File: config.mk
export PLATFORM = asap7
export DESIGN_NAME = alu_issue_stage_flat
export DESIGN_NICKNAME = d
export VERILOG_FILES = /design/src/rtl/alu_issue_if.sv /design/src/rtl/alu_issue_stage.sv /design/src/flat_wrapper.sv
export SDC_FILE = /design/constraint.sdc
export NUM_CORES = 1
export LEC_CHECK = 0
export BUFFER_PORTS_ARGS = -buffer_cell BUFx2_ASAP7_75t_R
export CAP_MARGIN = 20
export CORE_ASPECT_RATIO = 1.2
export CORE_MARGIN = 1
export CORE_UTILIZATION = 55
export CORNER = WC
export CTS_BUF_LIST = BUFx4_ASAP7_75t_R BUFx8_ASAP7_75t_R BUFx16f_ASAP7_75t_R
export CTS_CLUSTER_SIZE = 8
export DETAILED_ROUTE_END_ITERATION = 8
export MAX_ROUTING_LAYER = M5
export PLACE_DENSITY = 0.8
export SLEW_MARGIN = 20
export SYNTH_ARGS = -nofsm -noshare
export SYNTH_HDL_FRONTEND = slang
export SYNTH_SLANG_ARGS = --single-unit
File: constraint.sdc
# times in ps, capacitances in fF
create_clock -name clk -period 480 [get_ports clk]
set_clock_uncertainty 5 [all_clocks]
set_input_delay 48 -clock clk [delete_from_list [all_inputs] [get_ports clk]]
set_output_delay 48 -clock clk [all_outputs]
set_load 2 [all_outputs]
File: src/rtl/alu_issue_if.sv
// Handshake and operand bus between the decode stage, the forwarding network,
// the alu_issue_stage and the ALU.
interface alu_issue_if #(
  parameter int unsigned DATA_W = 32,
  parameter int unsigned REG_W  = 5,
  parameter int unsigned OP_W   = 4
);
  logic              in_valid;
  logic              in_ready;
  logic [OP_W-1:0]   in_opcode;
  logic [REG_W-1:0]  in_rs_idx;
  logic [REG_W-1:0]  in_rt_idx;
  logic [DATA_W-1:0] in_rs_val;
  logic [DATA_W-1:0] in_rt_val;
  logic [15:0]       in_imm;
  logic              in_use_imm;
  logic [REG_W-1:0]  in_rd_idx;
  logic              in_reg_write;
  logic              fwd_mem_en;
  logic [REG_W-1:0]  fwd_mem_idx;
  logic [DATA_W-1:0] fwd_mem_data;
  logic              fwd_wb_en;
  logic [REG_W-1:0]  fwd_wb_idx;
  logic [DATA_W-1:0] fwd_wb_data;
  logic              flush;
  logic              out_valid;
  logic              out_ready;
  logic [OP_W-1:0]   alu_control;
  logic [DATA_W-1:0] alu_oper1;
  logic [DATA_W-1:0] alu_oper2;
  logic [REG_W-1:0]  out_rd_idx;
  logic              out_reg_write;

  modport master (
    output in_valid, in_opcode, in_rs_idx, in_rt_idx, in_rs_val, in_rt_val,
           in_imm, in_use_imm, in_rd_idx, in_reg_write,
           fwd_mem_en, fwd_mem_idx, fwd_mem_data,
           fwd_wb_en, fwd_wb_idx, fwd_wb_data, flush, out_ready,
    input  in_ready, out_valid, alu_control, alu_oper1, alu_oper2,
           out_rd_idx, out_reg_write
  );

  modport slave (
    input  in_valid, in_opcode, in_rs_idx, in_rt_idx, in_rs_val, in_rt_val,
           in_imm, in_use_imm, in_rd_idx, in_reg_write,
           fwd_mem_en, fwd_mem_idx, fwd_mem_data,
           fwd_wb_en, fwd_wb_idx, fwd_wb_data, flush, out_ready,
    output in_ready, out_valid, alu_control, alu_oper1, alu_oper2,
           out_rd_idx, out_reg_write
  );
endinterface

File: src/rtl/alu_issue_stage.sv
// ID->EX issue stage: resolves forwarded/immediate operands and holds them in a
// main register plus a one-entry skid buffer so upstream ready is registered.
module alu_issue_stage #(
  parameter int unsigned DATA_W = 32,
  parameter int unsigned REG_W  = 5,
  parameter int unsigned OP_W   = 4
) (
  input logic        clk,
  input logic        reset,
  alu_issue_if.slave bus
);

  typedef enum logic [1:0] {S_EMPTY, S_ONE, S_TWO} state_t;

  typedef enum logic [OP_W-1:0] {
    OP_ADD = OP_W'(0),
    OP_SUB = OP_W'(1),
    OP_MUL = OP_W'(2),
    OP_AND = OP_W'(3),
    OP_OR  = OP_W'(4)
  } op_t;

  typedef struct packed {
    logic [OP_W-1:0]   control;
    logic [DATA_W-1:0] oper1;
    logic [DATA_W-1:0] oper2;
    logic [REG_W-1:0]  rd_idx;
    logic              reg_write;
  } entry_t;

  state_t            state, state_n;
  entry_t            main_q, skid_q, in_entry;
  logic              in_ready_q;
  logic              in_fire, out_fire;
  logic              load_main, load_skid, main_from_skid;
  logic [DATA_W-1:0] opa, opb, imm_ext;

  assign in_fire  = bus.in_valid & in_ready_q;
  assign out_fire = (state != S_EMPTY) & bus.out_ready;

  // EX/MEM has priority over WB; register 0 is hardwired and never forwarded.
  always_comb begin
    opa = bus.in_rs_val;
    if (bus.fwd_mem_en && bus.fwd_mem_idx == bus.in_rs_idx && bus.in_rs_idx != '0)
      opa = bus.fwd_mem_data;
    else if (bus.fwd_wb_en && bus.fwd_wb_idx == bus.in_rs_idx && bus.in_rs_idx != '0)
      opa = bus.fwd_wb_data;

    opb = bus.in_rt_val;
    if (bus.fwd_mem_en && bus.fwd_mem_idx == bus.in_rt_idx && bus.in_rt_idx != '0)
      opb = bus.fwd_mem_data;
    else if (bus.fwd_wb_en && bus.fwd_wb_idx == bus.in_rt_idx && bus.in_rt_idx != '0)
      opb = bus.fwd_wb_data;

    if (bus.in_opcode == OP_AND || bus.in_opcode == OP_OR)
      imm_ext = {{(DATA_W-16){1'b0}}, bus.in_imm};
    else
      imm_ext = {{(DATA_W-16){bus.in_imm[15]}}, bus.in_imm};

    in_entry.control   = bus.in_opcode;
    in_entry.oper1     = opa;
    in_entry.oper2     = bus.in_use_imm ? imm_ext : opb;
    in_entry.rd_idx    = bus.in_rd_idx;
    in_entry.reg_write = bus.in_reg_write;
  end

  always_comb begin
    state_n        = state;
    load_main      = 1'b0;
    load_skid      = 1'b0;
    main_from_skid = 1'b0;
    if (bus.flush) begin
      state_n = S_EMPTY;
    end else begin
      case (state)
        S_EMPTY: if (in_fire) begin
          state_n   = S_ONE;
          load_main = 1'b1;
        end
        S_ONE: begin
          if (in_fire && out_fire) begin
            load_main = 1'b1;
          end else if (in_fire) begin
            state_n   = S_TWO;
            load_skid = 1'b1;
          end else if (out_fire) begin
            state_n = S_EMPTY;
          end
        end
        S_TWO: if (out_fire) begin
          state_n        = S_ONE;
          load_main      = 1'b1;
          main_from_skid = 1'b1;
        end
        default: state_n = S_EMPTY;
      endcase
    end
  end

  // in_ready is precomputed from the next occupancy so it is a clean flop output.
  always_ff @(posedge clk) begin
    if (reset) begin
      state      <= S_EMPTY;
      in_ready_q <= 1'b1;
      main_q     <= '0;
      skid_q     <= '0;
    end else begin
      state      <= state_n;
      in_ready_q <= (state_n != S_TWO);
      if (load_main) main_q <= main_from_skid ? skid_q : in_entry;
      if (load_skid) skid_q <= in_entry;
    end
  end

  assign bus.in_ready      = in_ready_q;
  assign bus.out_valid     = (state != S_EMPTY);
  assign bus.alu_control   = main_q.control;
  assign bus.alu_oper1     = main_q.oper1;
  assign bus.alu_oper2     = main_q.oper2;
  assign bus.out_rd_idx    = main_q.rd_idx;
  assign bus.out_reg_write = main_q.reg_write;

endmodule

File: src/flat_wrapper.sv
// flat-port wrapper written by rule: the top's interface ports become plain ports
module alu_issue_stage_flat 
#(
  parameter int unsigned DATA_W = 32,
  parameter int unsigned REG_W  = 5,
  parameter int unsigned OP_W   = 4
)
  (clk, reset, bus_in_valid, bus_in_opcode, bus_in_rs_idx, bus_in_rt_idx, bus_in_rs_val, bus_in_rt_val, bus_in_imm, bus_in_use_imm, bus_in_rd_idx, bus_in_reg_write, bus_fwd_mem_en, bus_fwd_mem_idx, bus_fwd_mem_data, bus_fwd_wb_en, bus_fwd_wb_idx, bus_fwd_wb_data, bus_flush, bus_out_ready, bus_in_ready, bus_out_valid, bus_alu_control, bus_alu_oper1, bus_alu_oper2, bus_out_rd_idx, bus_out_reg_write);
  alu_issue_if #(.DATA_W(DATA_W), .REG_W(REG_W), .OP_W(OP_W)) bus_i ();
  input logic clk;
  input logic reset;
  input wire logic [$bits(bus_i.in_valid)-1:0] bus_in_valid;
  input wire logic [$bits(bus_i.in_opcode)-1:0] bus_in_opcode;
  input wire logic [$bits(bus_i.in_rs_idx)-1:0] bus_in_rs_idx;
  input wire logic [$bits(bus_i.in_rt_idx)-1:0] bus_in_rt_idx;
  input wire logic [$bits(bus_i.in_rs_val)-1:0] bus_in_rs_val;
  input wire logic [$bits(bus_i.in_rt_val)-1:0] bus_in_rt_val;
  input wire logic [$bits(bus_i.in_imm)-1:0] bus_in_imm;
  input wire logic [$bits(bus_i.in_use_imm)-1:0] bus_in_use_imm;
  input wire logic [$bits(bus_i.in_rd_idx)-1:0] bus_in_rd_idx;
  input wire logic [$bits(bus_i.in_reg_write)-1:0] bus_in_reg_write;
  input wire logic [$bits(bus_i.fwd_mem_en)-1:0] bus_fwd_mem_en;
  input wire logic [$bits(bus_i.fwd_mem_idx)-1:0] bus_fwd_mem_idx;
  input wire logic [$bits(bus_i.fwd_mem_data)-1:0] bus_fwd_mem_data;
  input wire logic [$bits(bus_i.fwd_wb_en)-1:0] bus_fwd_wb_en;
  input wire logic [$bits(bus_i.fwd_wb_idx)-1:0] bus_fwd_wb_idx;
  input wire logic [$bits(bus_i.fwd_wb_data)-1:0] bus_fwd_wb_data;
  input wire logic [$bits(bus_i.flush)-1:0] bus_flush;
  input wire logic [$bits(bus_i.out_ready)-1:0] bus_out_ready;
  output wire logic [$bits(bus_i.in_ready)-1:0] bus_in_ready;
  output wire logic [$bits(bus_i.out_valid)-1:0] bus_out_valid;
  output wire logic [$bits(bus_i.alu_control)-1:0] bus_alu_control;
  output wire logic [$bits(bus_i.alu_oper1)-1:0] bus_alu_oper1;
  output wire logic [$bits(bus_i.alu_oper2)-1:0] bus_alu_oper2;
  output wire logic [$bits(bus_i.out_rd_idx)-1:0] bus_out_rd_idx;
  output wire logic [$bits(bus_i.out_reg_write)-1:0] bus_out_reg_write;
  assign bus_i.in_valid = bus_in_valid;
  assign bus_i.in_opcode = bus_in_opcode;
  assign bus_i.in_rs_idx = bus_in_rs_idx;
  assign bus_i.in_rt_idx = bus_in_rt_idx;
  assign bus_i.in_rs_val = bus_in_rs_val;
  assign bus_i.in_rt_val = bus_in_rt_val;
  assign bus_i.in_imm = bus_in_imm;
  assign bus_i.in_use_imm = bus_in_use_imm;
  assign bus_i.in_rd_idx = bus_in_rd_idx;
  assign bus_i.in_reg_write = bus_in_reg_write;
  assign bus_i.fwd_mem_en = bus_fwd_mem_en;
  assign bus_i.fwd_mem_idx = bus_fwd_mem_idx;
  assign bus_i.fwd_mem_data = bus_fwd_mem_data;
  assign bus_i.fwd_wb_en = bus_fwd_wb_en;
  assign bus_i.fwd_wb_idx = bus_fwd_wb_idx;
  assign bus_i.fwd_wb_data = bus_fwd_wb_data;
  assign bus_i.flush = bus_flush;
  assign bus_i.out_ready = bus_out_ready;
  assign bus_in_ready = bus_i.in_ready;
  assign bus_out_valid = bus_i.out_valid;
  assign bus_alu_control = bus_i.alu_control;
  assign bus_alu_oper1 = bus_i.alu_oper1;
  assign bus_alu_oper2 = bus_i.alu_oper2;
  assign bus_out_rd_idx = bus_i.out_rd_idx;
  assign bus_out_reg_write = bus_i.out_reg_write;
  alu_issue_stage #(.DATA_W(DATA_W), .REG_W(REG_W), .OP_W(OP_W)) u_core (.clk(clk), .reset(reset), .bus(bus_i));
endmodule
==> reports/qor.yml, run 1 <==
run_status:
  outcome: "finished, final reports clean"
detailed_routing:
  wl_m3_mm: 2.05
  drtIter0Drc: 512
  wirelength_m2_mm: 1.16
  post_drt_wl_per_cell_um: 2.54
  vias: 13000
  m4WireLength_um: 768
  firstDrtPassIters: 5
  route.detailed.drc: 0
  vias_per_cell: 7.88
  routed_wl_mm: 4.18
  ant_nets: 0
clock_network:
  cts_max_level: 4
  clkTransAtPathRegs_ps: 24
  cts_tree: "done"
  root_buffer: "BUFx4"
  clock_sinks: 151
  cts_buffers: 17
  cts.path.max_buffers: 2
  clk_latency_ps: 159
layout:
  num-fill-cells: 930
  mostFrequentLayoutCells: "624 x BUFx2, 151 x DFFHQNx1, 96 x OAI22x1"
  drive_gt1_share_pct: 53.4
  layout_commonest_cell: "BUFx2"
  n_antenna_cell: 0
  finalNetCount: 1693
  syn2layout_area_growth_pct: 39.1
  final_core_util_pct: 78.1
critical_path:
  required_ps: 622
  crit_fanout: 15
  cp-start-kind: "register"
  crit_arrival_ps: 614
  slowest_stage: "DFFHQNx1"
  crit_chain: "INVx1 > AND4x1 > OR2x2 > BUFx5 > OAI22x1 > AO32x1 > BUFx2 > AO21x1"
  end_kind: "register"
  crit_buf_inv: 3
  crit_type: "reg2reg"
  critPathMaxStageDelay_ps: 108
  crit_family: "buffers and inverters"
run:
  drv_cap: 0
yosys:
  synthTopCellsByArea: "DFFHQNx1 34%, OAI22x1 11%, AO221x1 10%"
  syn_inst: 961
  postSynthRegisterBits: 151
  syn-cell-area_um2: 128
  seq_area_frac_synth_pct: 34.3
  synth_top_cell_area_share_pct: 34.3
  syn-num-nets: 1143
  ys_types: 34
  yosysWarnings: 1
  yosysTopAreaCell: "DFFHQNx1"
  synth_area_per_cell_um2: 0.133
global_route:
  grt_overflow: 0
  grt_use_total_pct: 20.2
  grt_pass1_wl_mm: 5.86
  busiest_layer: "M2"
  grt_util_m3_pct: 31.6
  grt_max_degree: 49
  grt_use_m2_pct: 34.1
  use_m4_pct: 5.92
  grt_pass1_vias: 11300
power_and_ir_drop:
  p_leak_nw: 2320
  p_switching_uw: 228
  power_frac_seq_pct: 36.5
  p_comb_share_pct: 20.8
  internal-power_uw: 636
  power.density_nw_per_um2: 4860
  swShare_pct: 26.3
  total_power_uw: 867
  vdd_drop_max_mv: 2.86
  power_frac_clock_pct: 42.7
sta:
  setup_viol: 0
  holdWs_ps: 0.852
  tns_ps: 0
  drv_slew: 0
  layout_setup_ws_ps: 8.20
  max-slew-margin-rel_pct: 24.8
  max_freq_mhz: 2120
  hold_violations: 0
  min_period_ps: 472
  worst_slew_pin_slew_ps: 241
  fin_crit_sh_pct: 98.3
floorplan:
  start_util_pct: 56.1
  rows: 61
  fp.dieW_um: 15.9
  pin_count: 258
  core_um2: 229
  die_h_um: 18.7
  die-area_um2: 299
place:
  hpwl_mm: 2.60
  place_ws_ps: 35.0
  numPortBuffers: 257
  place_congestion: 0.673
min_path:
  hp-class: "in2reg"
logic make-up after synthesis:
| logic type | count (synthesis) | share of synthesized area (%) |
|---|---|---|
| compound gates | 418 | 41.4 |
| buf+inv | 206 | 9.97 |
| simple gates | 168 | 12.1 |
| flops | 151 | 34.3 |
| xor+xnor | 18 | 2.25 |
metal layers:
layer	vias up	share of wire (%)
M7	-	0
M6	0	0
M5	0	4.7
M4	235	18
M3	1531	49
M2	6505	28
M1	4696	-
registers in the layout, summed over array words and instances (netlist names):
name / count
u_core.state: 2
u_core.skid_q: 74
u_core.bus.alu_oper1: 32
u_core.bus.alu_control: 4
u_core.bus.out_rd_idx: 5
u_core.bus.alu_oper2: 32
u_core.bus.out_reg_write: 1
u_core.bus.in_ready: 1
metrics by stage:
step	std cells	area, µm²
floorplan	961	128
global placement	1266	145
detailed placement	1266	145
CTS	1557	172
global route	1645	178
finish	1645	178
worst register-to-register path: stages, from the launching register on:
cell and delay [ps]:
DFFHQNx1 108, INVx1 47, AND4x1 59, OR2x2 37, BUFx5 52, OAI22x1 33, AO32x1 52, BUFx2 31
AO21x1 34
power by group through the flow:
stage	registers (mW)	clock network [mW]	logic, mW
floorplan	0.325	0	0.0924
global placement	0.326	0	0.136
detailed placement	0.326	0	0.136
CTS	0.316	0.369	0.164
global route	0.317	0.381	0.185
finish	0.316	0.371	0.180
area by class of cell:
cell class / instances / area [µm²] / area share (%)
well taps: 122 / 3.56 / 1.99
multi-input cells: 604 / 71.4 / 40.0
flip-flops and latches: 151 / 44.0 / 24.7
repair buffers: 642 / 47.6 / 26.7
inverters: 95 / 4.18 / 2.35
clock buffers: 21 / 6.23 / 3.49
clock inverters: 10 / 1.39 / 0.776
timing repair:
action / in CTS / in global routing
setup buffers: 0 / 2
gates resized for setup: 0 / 4
hold buffers: 260 / 84
hold endpoints to repair: 151 / 67
endpoints found under the setup margin: 0 / 20
synthesized netlist by cell type:
| cell type | n |
|---|---|
| OAI22x1 | 96 |
| BUFx4 | 1 |
| AO221x1 | 90 |
| AO222x2 | 1 |
| OR2x2 | 5 |
| OR4x1 | 3 |
| AO32x1 | 17 |
| AND2x2 | 7 |
| AND2x4 | 1 |
| OA21x2 | 47 |
| OR5x1 | 2 |
| AND4x1 | 3 |
| OA22x2 | 48 |
| NAND2x1 | 17 |
| INVx2 | 1 |
| AO22x1 | 1 |
| INVx1 | 94 |
| BUFx3 | 6 |
| NAND3x1 | 1 |
| DFFHQNx1 | 151 |
| XNOR2x2 | 18 |
| AND5x1 | 1 |
| OAI21x1 | 33 |
| AOI21x1 | 10 |
| AO21x1 | 65 |
| BUFx6f | 5 |
| BUFx2 | 98 |
| BUFx5 | 1 |
| NOR2x1 | 35 |
| OA211x2 | 10 |
| NOR3x1 | 1 |
| AND3x1 | 86 |
| AND5x2 | 2 |
| OR3x1 | 4 |
worst paths after layout:
path	startpoint	end	slack, ps	cells past startpoint
setup / recovery	u_core.state[1]	u_core.bus.alu_oper2[9]	8	8
hold / removal	bus_fwd_wb_data[23]	u_core.bus.alu_oper1[23]	0.9	6
setup reg to reg	u_core.state[1]	u_core.bus.alu_oper2[9]	8	8
hold reg to reg	u_core.skid_q[69]	u_core.skid_q[69]	72	1
No activity file was read; power rests on OpenSTA's default activity.
==> run 2: changes to the inputs <==
==> constraint.sdc (replaced) <==
# times in ps, capacitances in fF
create_clock -name clk -period 480 [get_ports clk]
set_clock_uncertainty 5 [all_clocks]
set_input_delay 24 -clock clk [delete_from_list [all_inputs] [get_ports clk]]
set_output_delay 24 -clock clk [all_outputs]
set_load 2 [all_outputs]
==> run 2 against run 1 <==
Compared with the run above: sequential share of layout area shrank 1.5 points; via count grew 8.2%; worst hold slack gained 1.8 ps; sequential power is essentially flat; register-to-register slack is essentially flat; clock power shrank 2%; first-iteration DRC count grew 18%; total power grew 2.1%; largest power group unchanged; count of clock-buffer cells in the layout grew 1; die area is the same.
==> reports/qor.yml, run 2 (synthesis gave the netlist of run 1 again) <==
critical_path:
  reg2reg_depth: 7
  required_ps: 612
  r2r_end: "u_core.skid_q[49]"
  reg2reg_slack_ps: 7
  end_kind: "register"
  rr_startpoint: "u_core.state[0]"
  crit_fanout: 32
  crit_arrival_ps: 605
  crit_type: "reg2reg"
  cp-start-kind: "register"
place:
  numPortBuffers: 257
  hpwl_mm: 2.58
  place_ws_ps: -5.86
  dp_cells: 1272
  place_congestion: 0.628
  place_area_um2: 146
layout:
  finalNetCount: 1862
  num-fill-cells: 799
  n_antenna_cell: 0
  fin_area_um2: 190
  fin_cells: 1814
  final_core_util_pct: 83.3
  syn2layout_area_growth_pct: 48.4
  largest_register_ffs: 74
  max_flop_register: "u_core.skid_q"
  layout_commonest_cell: "BUFx2"
  mostFrequentLayoutCells: "792 x BUFx2, 151 x DFFHQNx1, 96 x OAI22x1"
  drive_gt1_share_pct: 58.2
clock_network:
  cts_buffers: 17
  cts_max_level: 4
  clkTransAtPathRegs_ps: 22
  root_buffer: "BUFx4"
  clk_latency_ps: 161
  cts.path.max_buffers: 2
  cts_tree: "done"
  clock_sinks: 151
floorplan:
  rows: 61
  core_um2: 229
  die-area_um2: 299
  fp.dieW_um: 15.9
  die_h_um: 18.7
  start_util_pct: 56.1
  pin_count: 258
power_and_ir_drop:
  swShare_pct: 26.5
  power_frac_clock_pct: 41.0
  p_comb_share_pct: 23.2
  p_switching_uw: 235
  p_leak_nw: 2480
  internal-power_uw: 648
  power_frac_seq_pct: 35.8
  vdd_drop_max_mv: 2.99
  power.density_nw_per_um2: 4650
sta:
  hold_violations: 0
  setup_viol: 0
  max_freq_mhz: 2110
  min_period_ps: 473
  max-slew-margin-rel_pct: 26.0
  layout_setup_ws_ps: 6.82
  worst_slew_pin_slew_ps: 237
  fin_crit_sh_pct: 98.6
  drv_slew: 0
min_path:
  min_to: "u_core.bus.alu_oper2[5]"
  hp-class: "in2reg"
  min_path_cells: 6
  holdCritStartpoint: "bus_in_imm[5]"
run_status:
  outcome: "finished, final reports clean"
detailed_routing:
  vias: 14000
  post_drt_wl_per_cell_um: 2.62
  ant_nets: 0
  route.detailed.drc: 0
  drtIter0Drc: 604
  vias_per_cell: 7.73
  firstDrtPassIters: 6
  routed_wl_mm: 4.75
global_route:
  grt_overflow: 0
  grt_use_total_pct: 20.4
  grt_pass1_wl_mm: 5.94
  grt_max_degree: 42
  grt_pass1_vias: 11500
run:
  drv_cap: 0
==> run 2: how the worst max path moves through the flow <==
| stage | from | endpoint | slack, ps | depth (start not counted) |
|---|---|---|---|---|
| global route | u_core.state[0] | u_core.skid_q[18] | -5 | 9 |
| finish | u_core.state[0] | u_core.skid_q[49] | 7 | 7 |
| floorplan | u_core.state[0] | u_core.bus.alu_oper2[24] | 34 | 6 |
| global placement | u_core.state[0] | u_core.bus.alu_oper2[24] | 6 | 5 |
| detailed placement | u_core.state[0] | u_core.bus.alu_oper2[16] | -6 | 5 |
| CTS | u_core.state[0] | u_core.bus.alu_oper1[20] | 5 | 7 |
==> run 2: power by group through the flow <==
stage / Clock [mW] / Sequential [mW] / Combinational (mW)
CTS: 0.359 / 0.316 / 0.167
floorplan: 0 / 0.325 / 0.0924
global placement: 0 / 0.326 / 0.136
global route: 0.371 / 0.317 / 0.210
detailed placement: 0 / 0.326 / 0.137
finish: 0.363 / 0.317 / 0.205
==> run 2: layout make-up <==
type	count	area, µm²	area share, %
multi-input cells	604	71.5	37.6
repair buffers	811	60.1	31.6
flip-flops and latches	151	44.0	23.1
clock buffers	22	6.18	3.25
inverters	95	4.18	2.20
well taps	122	3.56	1.87
clock inverters	9	0.773	0.406
==> run 2: metrics by stage <==
step / setup TNS (ps) / hold slack, ps / power [mW]
6_report: 0 / 2.63 / 0.885
5_1_grt: -8.61 / 0.422 / 0.899
4_1_cts: 0 / -87.0 / 0.843
3_5_place_dp: -63.2 / 69.3 / 0.463
3_3_place_gp: 0 / 69.8 / 0.462
2_1_floorplan: 0 / 34.4 / 0.417
==> run 2: critical path: stages, from the launching register on <==
cell	delay, ps
DFFHQNx1	80
BUFx2	47
NOR2x1	29
AND5x2	73
NAND2x1	25
BUFx3	87
OAI22x1	44
BUFx2	40
==> run 2: layer usage <==
layer / routed length [µm] / global-route usage, %
M2: 1200 / 34.1
M3: 2380 / 32.5
M4: 878 / 5.43
M5: 286 / 4.10
M6: 0 / -
M7: 0 / -
==> run 2: repair_timing <==
action                                 CTS  global route
setup buffers                            0             0
endpoints found under the hold margin  151            98
hold buffers                           262           247
resized for setup                        1             3
setup endpoints to repair               12             4
